--- config.mk ---
export PLATFORM = ihp-sg13g2
export DESIGN_NAME = alu_muldiv
export DESIGN_NICKNAME = d
export VERILOG_FILES = /design/src/rtl/alu_muldiv.sv
export SDC_FILE = /design/constraint.sdc
export NUM_CORES = 1
export LEC_CHECK = 0
export ABC_CLOCK_PERIOD_IN_PS = 8200
export BUFFER_PORTS_ARGS = -buffer_cell sg13g2_buf_2
export CAP_MARGIN = 20
export CELL_PAD_IN_SITES_DETAIL_PLACEMENT = 1
export CELL_PAD_IN_SITES_GLOBAL_PLACEMENT = 1
export CORE_MARGIN = 25
export CORE_UTILIZATION = 45
export DETAILED_ROUTE_END_ITERATION = 16
export PLACE_DENSITY_LB_ADDON = 0.1
export SETUP_SLACK_MARGIN = 0.5
export SYNTH_ARGS = -nofsm -noshare
export SYNTH_HDL_FRONTEND = slang
export SYNTH_SLANG_ARGS = --single-unit
--- constraint.sdc ---
create_clock -name clk -period 8.2 [get_ports clk]
set_input_delay 1.64 -clock clk [delete_from_list [all_inputs] [get_ports clk]]
set_output_delay 1.64 -clock clk [all_outputs]
set_load 0.05 [all_outputs]
--- src/rtl/alu_muldiv.sv ---
// alu_muldiv: iterative multiply/divide unit with HI/LO registers.
// Executes mult/multu/div/divu one bit per clock under a start/busy/done
// handshake, and services mfhi/mflo/mthi/mtlo.
// Ports:
//   clk, rst_n    clock, async active-low reset
//   start         issue request, sampled only in IDLE
//   control       funct code (24 mult, 25 multu, 26 div, 27 divu,
//                 16 mfhi, 17 mthi, 18 mflo, 19 mtlo)
//   read1         rs operand: multiplicand / dividend / mthi,mtlo data
//   foutput       rt operand: multiplier / divisor
//   out           combinational hi (control==16), lo (control==18), else 0
//   hi, lo        HI/LO registers
//   busy          high while an operation is in flight
//   done          one-cycle pulse when hi/lo take a mult/div result
//   div_by_zero   set by a div/divu with a zero divisor, cleared on next accept
module alu_muldiv #(
    parameter int unsigned WIDTH = 32
) (
    input  logic             clk,
    input  logic             rst_n,
    input  logic             start,
    input  logic [5:0]       control,
    input  logic [WIDTH-1:0] read1,
    input  logic [WIDTH-1:0] foutput,
    output logic [WIDTH-1:0] out,
    output logic [WIDTH-1:0] hi,
    output logic [WIDTH-1:0] lo,
    output logic             busy,
    output logic             done,
    output logic             div_by_zero
);

    localparam int unsigned CW  = $clog2(WIDTH + 1);
    localparam int unsigned W2  = 2 * WIDTH;
    localparam int unsigned WP1 = WIDTH + 1;

    localparam logic [5:0] F_MFHI  = 6'd16;
    localparam logic [5:0] F_MTHI  = 6'd17;
    localparam logic [5:0] F_MFLO  = 6'd18;
    localparam logic [5:0] F_MTLO  = 6'd19;
    localparam logic [5:0] F_MULT  = 6'd24;
    localparam logic [5:0] F_DIVU  = 6'd27;

    typedef enum logic [1:0] {S_IDLE, S_RUN, S_DONE} state_t;

    state_t          state_q, state_d;
    logic [CW-1:0]   count_q, count_d;
    logic [W2-1:0]   acc_q, acc_d;      // mult: {partial, multiplier}; div: {rem, dividend/quotient}
    logic [WIDTH-1:0] opb_q, opb_d;     // multiplicand or divisor magnitude
    logic [WIDTH-1:0] opa_q, opa_d;     // raw dividend, for the divide-by-zero result
    logic            is_div_q, is_div_d;
    logic            neg_q, neg_d;      // negate product / quotient
    logic            rneg_q, rneg_d;    // negate remainder
    logic            bzero_q, bzero_d;
    logic [WIDTH-1:0] hi_q, hi_d, lo_q, lo_d;
    logic            busy_q, busy_d, done_q, done_d, dbz_q, dbz_d;

    logic            is_md, is_sgn, sa, sb;
    logic [WIDTH-1:0] ma, mb;
    logic [WP1-1:0]  sum_w, rem_sh, diff;
    logic            ge;
    logic [W2-1:0]   mul_next, div_next, step, prod;
    logic [WIDTH-1:0] quo_c, rem_c;

    // One shift-add or restoring shift-subtract iteration on the accumulator.
    always_comb begin
        sum_w    = {1'b0, acc_q[W2-1:WIDTH]} + (acc_q[0] ? {1'b0, opb_q} : WP1'(0));
        mul_next = {sum_w, acc_q[WIDTH-1:1]};
        rem_sh   = {acc_q[W2-1:WIDTH], acc_q[WIDTH-1]};
        diff     = rem_sh - {1'b0, opb_q};
        ge       = ~diff[WIDTH];
        div_next = {(ge ? diff[WIDTH-1:0] : rem_sh[WIDTH-1:0]), acc_q[WIDTH-2:0], ge};
        step     = is_div_q ? div_next : mul_next;
        prod     = neg_q ? (~step + W2'(1)) : step;
        quo_c    = neg_q ? (~step[WIDTH-1:0] + WIDTH'(1)) : step[WIDTH-1:0];
        rem_c    = rneg_q ? (~step[W2-1:WIDTH] + WIDTH'(1)) : step[W2-1:WIDTH];
    end

    // Next-state and register updates.
    always_comb begin
        state_d  = state_q;
        count_d  = count_q;
        acc_d    = acc_q;
        opb_d    = opb_q;
        opa_d    = opa_q;
        is_div_d = is_div_q;
        neg_d    = neg_q;
        rneg_d   = rneg_q;
        bzero_d  = bzero_q;
        hi_d     = hi_q;
        lo_d     = lo_q;
        done_d   = 1'b0;
        dbz_d    = dbz_q;

        is_md  = (control >= F_MULT) && (control <= F_DIVU);
        is_sgn = ~control[0];
        sa     = is_sgn & read1[WIDTH-1];
        sb     = is_sgn & foutput[WIDTH-1];
        ma     = sa ? (~read1 + WIDTH'(1)) : read1;
        mb     = sb ? (~foutput + WIDTH'(1)) : foutput;

        case (state_q)
            S_IDLE: begin
                if (start && is_md) begin
                    state_d  = S_RUN;
                    count_d  = CW'(WIDTH);
                    is_div_d = control[1];
                    neg_d    = sa ^ sb;
                    rneg_d   = control[1] & sa;
                    bzero_d  = (foutput == '0);
                    opa_d    = read1;
                    dbz_d    = 1'b0;
                    if (control[1]) begin
                        acc_d = {WIDTH'(0), ma};
                        opb_d = mb;
                    end else begin
                        acc_d = {WIDTH'(0), mb};
                        opb_d = ma;
                    end
                end else if (start && control == F_MTHI) begin
                    hi_d = read1;
                end else if (start && control == F_MTLO) begin
                    lo_d = read1;
                end
            end
            S_RUN: begin
                acc_d   = step;
                count_d = count_q - CW'(1);
                if (count_q == CW'(2)) begin
                    state_d = S_DONE;
                end
            end
            S_DONE: begin
                // Final iteration is folded into the result write.
                acc_d   = step;
                count_d = '0;
                state_d = S_IDLE;
                done_d  = 1'b1;
                if (!is_div_q) begin
                    hi_d = prod[W2-1:WIDTH];
                    lo_d = prod[WIDTH-1:0];
                end else if (bzero_q) begin
                    hi_d = opa_q;
                    lo_d = '1;
                end else begin
                    hi_d = rem_c;
                    lo_d = quo_c;
                end
                dbz_d = is_div_q & bzero_q;
            end
            default: begin
                state_d = S_IDLE;
                count_d = '0;
            end
        endcase

        busy_d = (state_d != S_IDLE);
    end

    // State and datapath registers.
    always_ff @(posedge clk or negedge rst_n) begin
        if (!rst_n) begin
            state_q  <= S_IDLE;
            count_q  <= '0;
            acc_q    <= '0;
            opb_q    <= '0;
            opa_q    <= '0;
            is_div_q <= 1'b0;
            neg_q    <= 1'b0;
            rneg_q   <= 1'b0;
            bzero_q  <= 1'b0;
            hi_q     <= '0;
            lo_q     <= '0;
            busy_q   <= 1'b0;
            done_q   <= 1'b0;
            dbz_q    <= 1'b0;
        end else begin
            state_q  <= state_d;
            count_q  <= count_d;
            acc_q    <= acc_d;
            opb_q    <= opb_d;
            opa_q    <= opa_d;
            is_div_q <= is_div_d;
            neg_q    <= neg_d;
            rneg_q   <= rneg_d;
            bzero_q  <= bzero_d;
            hi_q     <= hi_d;
            lo_q     <= lo_d;
            busy_q   <= busy_d;
            done_q   <= done_d;
            dbz_q    <= dbz_d;
        end
    end

    // mfhi/mflo read path.
    always_comb begin
        out = '0;
        if (control == F_MFHI) begin
            out = hi_q;
        end else if (control == F_MFLO) begin
            out = lo_q;
        end
    end

    assign hi          = hi_q;
    assign lo          = lo_q;
    assign busy        = busy_q;
    assign done        = done_q;
    assign div_by_zero = dbz_q;

endmodule

==> summary.md, run 1 <==
| Metric | Value |
|---|---|
| Critical Path RT | 8330 ps |
| Tap cells | 0 |
| ANT cells | 0 |
| Max FO, Critical Path | 8 |
| Largest family of logic cells by synthesized area | simple AND/OR/NAND/NOR gates |
| Dominant cell type by area after synthesis | dfrbpq_1 |
| Vias in the first global route | 23600 |
| Worst reg2reg startpoint | opb_q[1]$_DFFE_PN0P_ |
| P per Cell Area | 129 nW/um^2 |
| Post-synthesis compound-gate area fraction | 21.7% |
| Port-buffer cells | 171 |
| Fill cells | 6418 |
| Tightest Pin Transition | 800 ps |
| Final setup margin | 3090 ps |
| Arrival time of the worst setup path | 5230 ps |
| Area delta synth->final | 4.46% |
| Vias | 23500 |
| GPL Wtd Cong | 0.541 |
| Row count | 77 |
| Fmax | 196 MHz |
| DRT Wirelength | 123 mm |
| Via/cell ratio | 7.11 |
| Critical path startpoint category | register |
| Final core utilization | 47.8% |
| Core Region | 85800 um^2 |
| Wire per inst | 37.1 um |
| Fin area | 41000 um^2 |
| Flop2flop setup slack | 3090 ps |
| Top cells by area, synth | dfrbpq_1 (26%), o21ai_1 (8.6%), nand2_1 (6.7%), xnor2_1 (5.7%), buf_1 (4.9%) |
| DP Worst Slack | 3220 ps |
| # Post-CTS Setup Buffers | 0 |
| Num CTS Buffers | 31 |
| Setup clock skew after layout | 10.5 ps |
| Synth Register Bits | 207 |
| Endpoints failing setup | 0 |
| WS Path Type | register to register |
| Synth warnings | 1 |
| Worst setup path endpoint | hi[30]$_DFFE_PN0P_ |
| Crit. End Element | register |
| DRT Pass-1 Iters | 5 |
| DP Area | 39500 um^2 |
| IO Pins | 172 |
| Most frequent cell after synthesis | o21ai_1 |
| Crit. Startpoint | opb_q[1]$_DFFE_PN0P_ |
| H-Tree Depth | 2 |
| Final ANT Viol Nets | 0 |
| Fin crit share | 62.3% |
| Root Buffer | buf_16 |
| Post-Synthesis Cells | 3188 |
| DR DRC count | 0 |
| Final min period | 5110 ps |
| Sequential-to-total area share from yosys stat | 25.8% |
| Xor and xnor fraction of the mapped netlist area | 8.53% |
| CTS Buffer Depth | 3 |
| CTS clk-pin slew, worst paths | 30 ps |
| Die area | 119000 um^2 |
| Status | complete, no violations |
| Final hold vios | 0 |
| CTS Hold Bufs | 0 |
| Post-CTS Resized | 0 |
| Avg Cell Area, Syn | 12.3 um^2 |
| Initial Util | 45.8% |
| Most frequent cells after synthesis | o21ai_1 (373), nand2_1 (364), buf_1 (265) |
| Die Wd | 346 um |
| Yosys top cell area share | 25.8% |
| Gr ovfl total | 0 |
| RSZ-0062 raised after global routing | false |
| Post-synthesis simple-gate area fraction | 29.1% |
| Hpwl dp | 102 mm |
| Initial antenna violation count | 0 |
| Global-route wire length before repair | 181 mm |
| Setup tns final | 0 ps |
| Clock Sinks | 207 |
| Worst IR drop on VDD | 11.1 mV |
| HP Class | register to register |
| Max-cap viol count | 0 |
| Iteration-0 DRC Markers | 1606 |
| Die Height | 346 um |
| Slew Viols, Final | 0 |
| Mapped cell area | 39300 um^2 |
| Slew headroom | 68.1% |
| Ys flop type | dfrbpq_1 |
| Mux cell area share after synthesis | 3.65% |
| Post-synth cell types | 40 |
| Post-synth net total | 3261 |
| Leak Pwr | 2650 nW |
| GRT Total Usage | 13.1% |
| Share of cells above drive strength 1 | 7.19% |
| Largest net degree at the start of global routing | 9 |
| CTS tree | built |
| Nets | 3384 |
| Reg2reg end | hi[30]$_DFFE_PN0P_ |
| Worst-skew pair later-pin latency | 270 ps |
| R2R depth | 17 |
| Max-fanout violation count | 0 |
## area by class of cell
type	count	area [um^2]	area share, %
clock buffer	33	1500	3.65
clock inverter	1	5.44	0.0133
inverter	143	791	1.93
multi-input combinational	2439	24800	60.3
sequential	207	10100	24.7
timing repair buffer	489	3860	9.40
## power by group
group          switching [W]  total [W]  internal (W)
sequential          0.000149    0.00172       0.00157
combinational        0.00171    0.00264      0.000932
clock               0.000338   0.000926      0.000586
## sequential cells by signal, indices dropped and copies added (netlist names)
| name | count |
|---|---|
| count_q | 6 |
| acc_q | 64 |
| neg_q | 1 |
| opa_q | 32 |
| hi | 32 |
| div_by_zero | 1 |
| opb_q | 32 |
| bzero_q | 1 |
| state_q | 2 |
| busy | 1 |
| done | 1 |
| rneg_q | 1 |
| is_div_q | 1 |
| lo | 32 |
## per-layer routing
layer	share of wire, %	GRT usage, %	wire length, um
Metal2	53	33.5	65400
Metal3	42	19.6	51300
Metal4	5.0	0.782	6110
Metal5	0.11	0	141
## placed cells by master (no fill, tap or decap), types with 89 or more instances in the layout
master and n:
o21ai_1 373, a221oi_1 104, nor2_1 260, buf_1 318
inv_1 139, nand2b_1 89, xnor2_1 153, nand2_1 364
nand3_1 116, dfrbpq_1 207, buf_2 171, a21oi_1 206
## worst max-delay path, cell delays in order (launching register included)
cell      delay, ps
dfrbpq_1        270
inv_2            90
a221oi_1        250
a221oi_1        210
or3_1           290
a221oi_1        610
o21ai_1         450
buf_1           220
buf_1           170
and4_1          130
nor4_2          350
nand4_1         380
nor3_1          510
nand3_1         490
o21ai_1         220
xor2_1          150
nand2_1          70
a22oi_1          90
## worst min-delay path by stage
stage	from	endpoint	slack [ps]	cells after the start
CTS	opa_q[30]$_DFFE_PN0P_	opa_q[30]$_DFFE_PN0P_	290	2
global route	opa_q[9]$_DFFE_PN0P_	opa_q[9]$_DFFE_PN0P_	300	2
floorplan	opa_q[15]$_DFFE_PN0P_	opa_q[15]$_DFFE_PN0P_	260	2
global placement	opa_q[20]$_DFFE_PN0P_	opa_q[20]$_DFFE_PN0P_	270	2
finish	state_q[1]$_DFF_PN0_	busy$_DFF_PN0_	290	1
detailed placement	state_q[1]$_DFF_PN0_	busy$_DFF_PN0_	280	1
## through the flow
step	cells	total power, W	hold slack, ps
CTS	3312	0.00523	288
finish	3312	0.00529	285
floorplan	3188	0.00370	260
global placement	3278	0.00425	274
global route	3312	0.00555	299
detailed placement	3278	0.00430	276
## kinds of logic after synthesis
group,count (synthesis)
simple gates,1300
compound gates,829
buf+inv,542
xor+xnor,231
flops,207
mux,79
No activity file was read; power rests on OpenSTA's default activity.
==> run 2: changes to the inputs <==
- ABC_CLOCK_PERIOD_IN_PS: 8200 -> 4950
- clock period: 8.2 -> 4.95 ns (I/O delays scaled with it)
==> summary.md, run 2 (same netlist as run 1, synthesis figures left out) <==
| Metric | Value |
|---|---|
| Worst Hold Launch | opb_q[6]$_DFFE_PN0P_ |
| Core Region | 85800 um^2 |
| WL Metal4 | 7.77 mm |
| WS Path Type | register to register |
| Hpwl dp | 105 mm |
| CTS Hold Bufs | 0 |
| Clock share of power | 17.5% |
| Max-cap viol count | 0 |
| Clock Sinks | 207 |
| Vias | 23800 |
| Slowest library cell on the worst path | a221oi_1 |
| Initial antenna violation count | 0 |
| Area delta synth->final | 4.80% |
| DR DRC count | 0 |
| Cell mode on critical path | o21ai_1 |
| Most frequent cells in the layout | o21ai_1 (373), nand2_1 (364), buf_1 (326) |
| CTS clk-pin slew, worst paths | 30 ps |
| Die Height | 346 um |
| Final ANT Viol Nets | 0 |
| Metal3 routed WL | 51.7 mm |
| Final hold vios | 0 |
| Buffers & Inverters on Critical Path | 1 |
| DP Area | 39700 um^2 |
| CTS Buffer Depth | 3 |
| Fin area | 41200 um^2 |
| Internal cell power | 0.00514 W |
| CTS tree | built |
| Setup clock skew after layout | 13.0 ps |
| Switching pwr | 0.00363 W |
| Via/cell ratio | 7.15 |
| DRT Wirelength | 125 mm |
| Global-route wire length before repair | 183 mm |
| Die Wd | 346 um |
| Worst-skew pair later-pin latency | 270 ps |
| IO Pins | 172 |
| Commonest non-fill, non-tap cell in the layout | o21ai_1 |
| Leak Pwr | 2640 nW |
| GPL Wtd Cong | 0.553 |
| Final core utilization | 48.0% |
| WL Metal2 | 65.3 mm |
| Final min period | 4120 ps |
| Fmax | 243 MHz |
| Slew Viols, Final | 0 |
| Status | complete, no violations |
| GRT Total Usage | 13.3% |
| Tightest Pin Transition | 789 ps |
| Arrival time of the worst setup path | 4250 ps |
| Setup tns final | 0 ps |
| Max-fanout violation count | 0 |
| RSZ-0062 raised after global routing | false |
| Largest register by flop count | acc_q |
| Largest net degree at the start of global routing | 9 |
| Die area | 119000 um^2 |
| Wire per inst | 37.6 um |
| Net Sw Frac | 41.3% |
| Fin crit share | 83.3% |
| Fill cells | 6380 |
| Vias in the first global route | 23700 |
| Max reg flops | 64 |
| HP Class | register to register |
| Share of cells above drive strength 1 | 7.39% |
| Worst reg2reg startpoint | acc_q[32]$_DFFE_PN0P_ |
| CP max stage delay | 670 ps |
| Critical path startpoint category | register |
| Part of the power in combinational logic | 49.9% |
| P per Cell Area | 213 nW/um^2 |
| Root Buffer | buf_16 |
| Nets | 3400 |
| Tap cells | 0 |
| Port-buffer cells | 171 |
| Power, Total | 0.00877 W |
| H-Tree Depth | 2 |
| CP top delay family | compound AO/OA/AOI/OAI gates |
| Worst path cell trace | buf_1, a21o_1, a221oi_1, or4_1, nand3_1, a221oi_1, o21ai_1, xnor2_1, o21ai_1, o21ai_1, nor4_2, nand3b_1, nor3_2, a21oi_1, and2_1, a22oi_1 |
| ANT cells | 0 |
| Max FO, Critical Path | 8 |
| Crit. End Element | register |
| Initial Util | 45.8% |
| Slew headroom | 68.5% |
| Num CTS Buffers | 31 |
| Iteration-0 DRC Markers | 1887 |
| Worst IR drop on VDD | 4.57 mV |
| Crit. Startpoint | acc_q[32]$_DFFE_PN0P_ |
| Endpoints failing setup | 0 |
| DRT Pass-1 Iters | 5 |
| Gr ovfl total | 0 |
| Row count | 77 |
| Flop pwr share | 32.6% |
| Critical Path RT | 5080 ps |
[run 2: routing by layer]
metal   global-route usage, %  vias to the layer above  share of wire, %
Metal3                   19.7                      904                41
Metal5                 0.0403                        -              0.12
Metal4                  0.914                       14               6.2
Metal2                   34.2                    11600                52
Metal1                      -                    11300                 -
[run 2: path summary, 6_finish.rpt]
kind,to,depth (start not counted),slack [ps]
min in group asynchronous,lo[2]$_DFFE_PN0P_,1,970
hold reg to reg,opb_q[6]$_DFFE_PN0P_,2,280
hold / removal,opb_q[6]$_DFFE_PN0P_,2,280
setup reg to reg,hi[30]$_DFFE_PN0P_,16,830
setup / recovery,hi[30]$_DFFE_PN0P_,16,830
max in group asynchronous,acc_q[49]$_DFFE_PN0P_,6,2710
[run 2: worst register-to-register path, stage by stage, from the launching register on]
cell,delay (ps)
dfrbpq_1,250
buf_1,170
a21o_1,130
a221oi_1,220
or4_1,250
nand3_1,190
a221oi_1,670
o21ai_1,310
xnor2_1,250
o21ai_1,180
o21ai_1,270
nor4_2,310
nand3b_1,300
nor3_2,190
a21oi_1,120
and2_1,100
a22oi_1,80
[run 2: layout make-up]
| cell class | instances | area (um^2) | area share, % |
|---|---|---|---|
| Clock buffer | 33 | 1500 | 3.63 |
| Sequential cell | 207 | 10100 | 24.6 |
| Multi-Input combinational cell | 2439 | 24800 | 60.1 |
| Timing Repair Buffer | 505 | 4000 | 9.70 |
| Clock inverter | 1 | 5.44 | 0.0132 |
| Inverter | 143 | 791 | 1.92 |
[run 2: through the flow]
step / setup slack, ps / hold WS, ps / instances
5_1_grt: 543 / 304 / 3328
4_1_cts: 815 / 286 / 3325
6_report: 828 / 282 / 3328
2_1_floorplan: 1710 / 260 / 3188
3_3_place_gp: 659 / 272 / 3291
3_5_place_dp: 692 / 278 / 3291
[run 2: timing repair]
| action | 4_1_cts | 5_1_grt |
|---|---|---|
| setup buffers | 0 | 3 |
| resized for setup | 0 | 0 |
| endpoints found under the setup margin | 0 | 3 |
[run 2: power groups by stage]
stage | clock, W | sequential, W | combinational, W
4_1_cts | 0.00153 | 0.00285 | 0.00429
6_report | 0.00154 | 0.00286 | 0.00437
3_3_place_gp | 0 | 0.00286 | 0.00417
3_5_place_dp | 0 | 0.00287 | 0.00427
5_1_grt | 0.00159 | 0.00289 | 0.00475
2_1_floorplan | 0 | 0.00267 | 0.00345
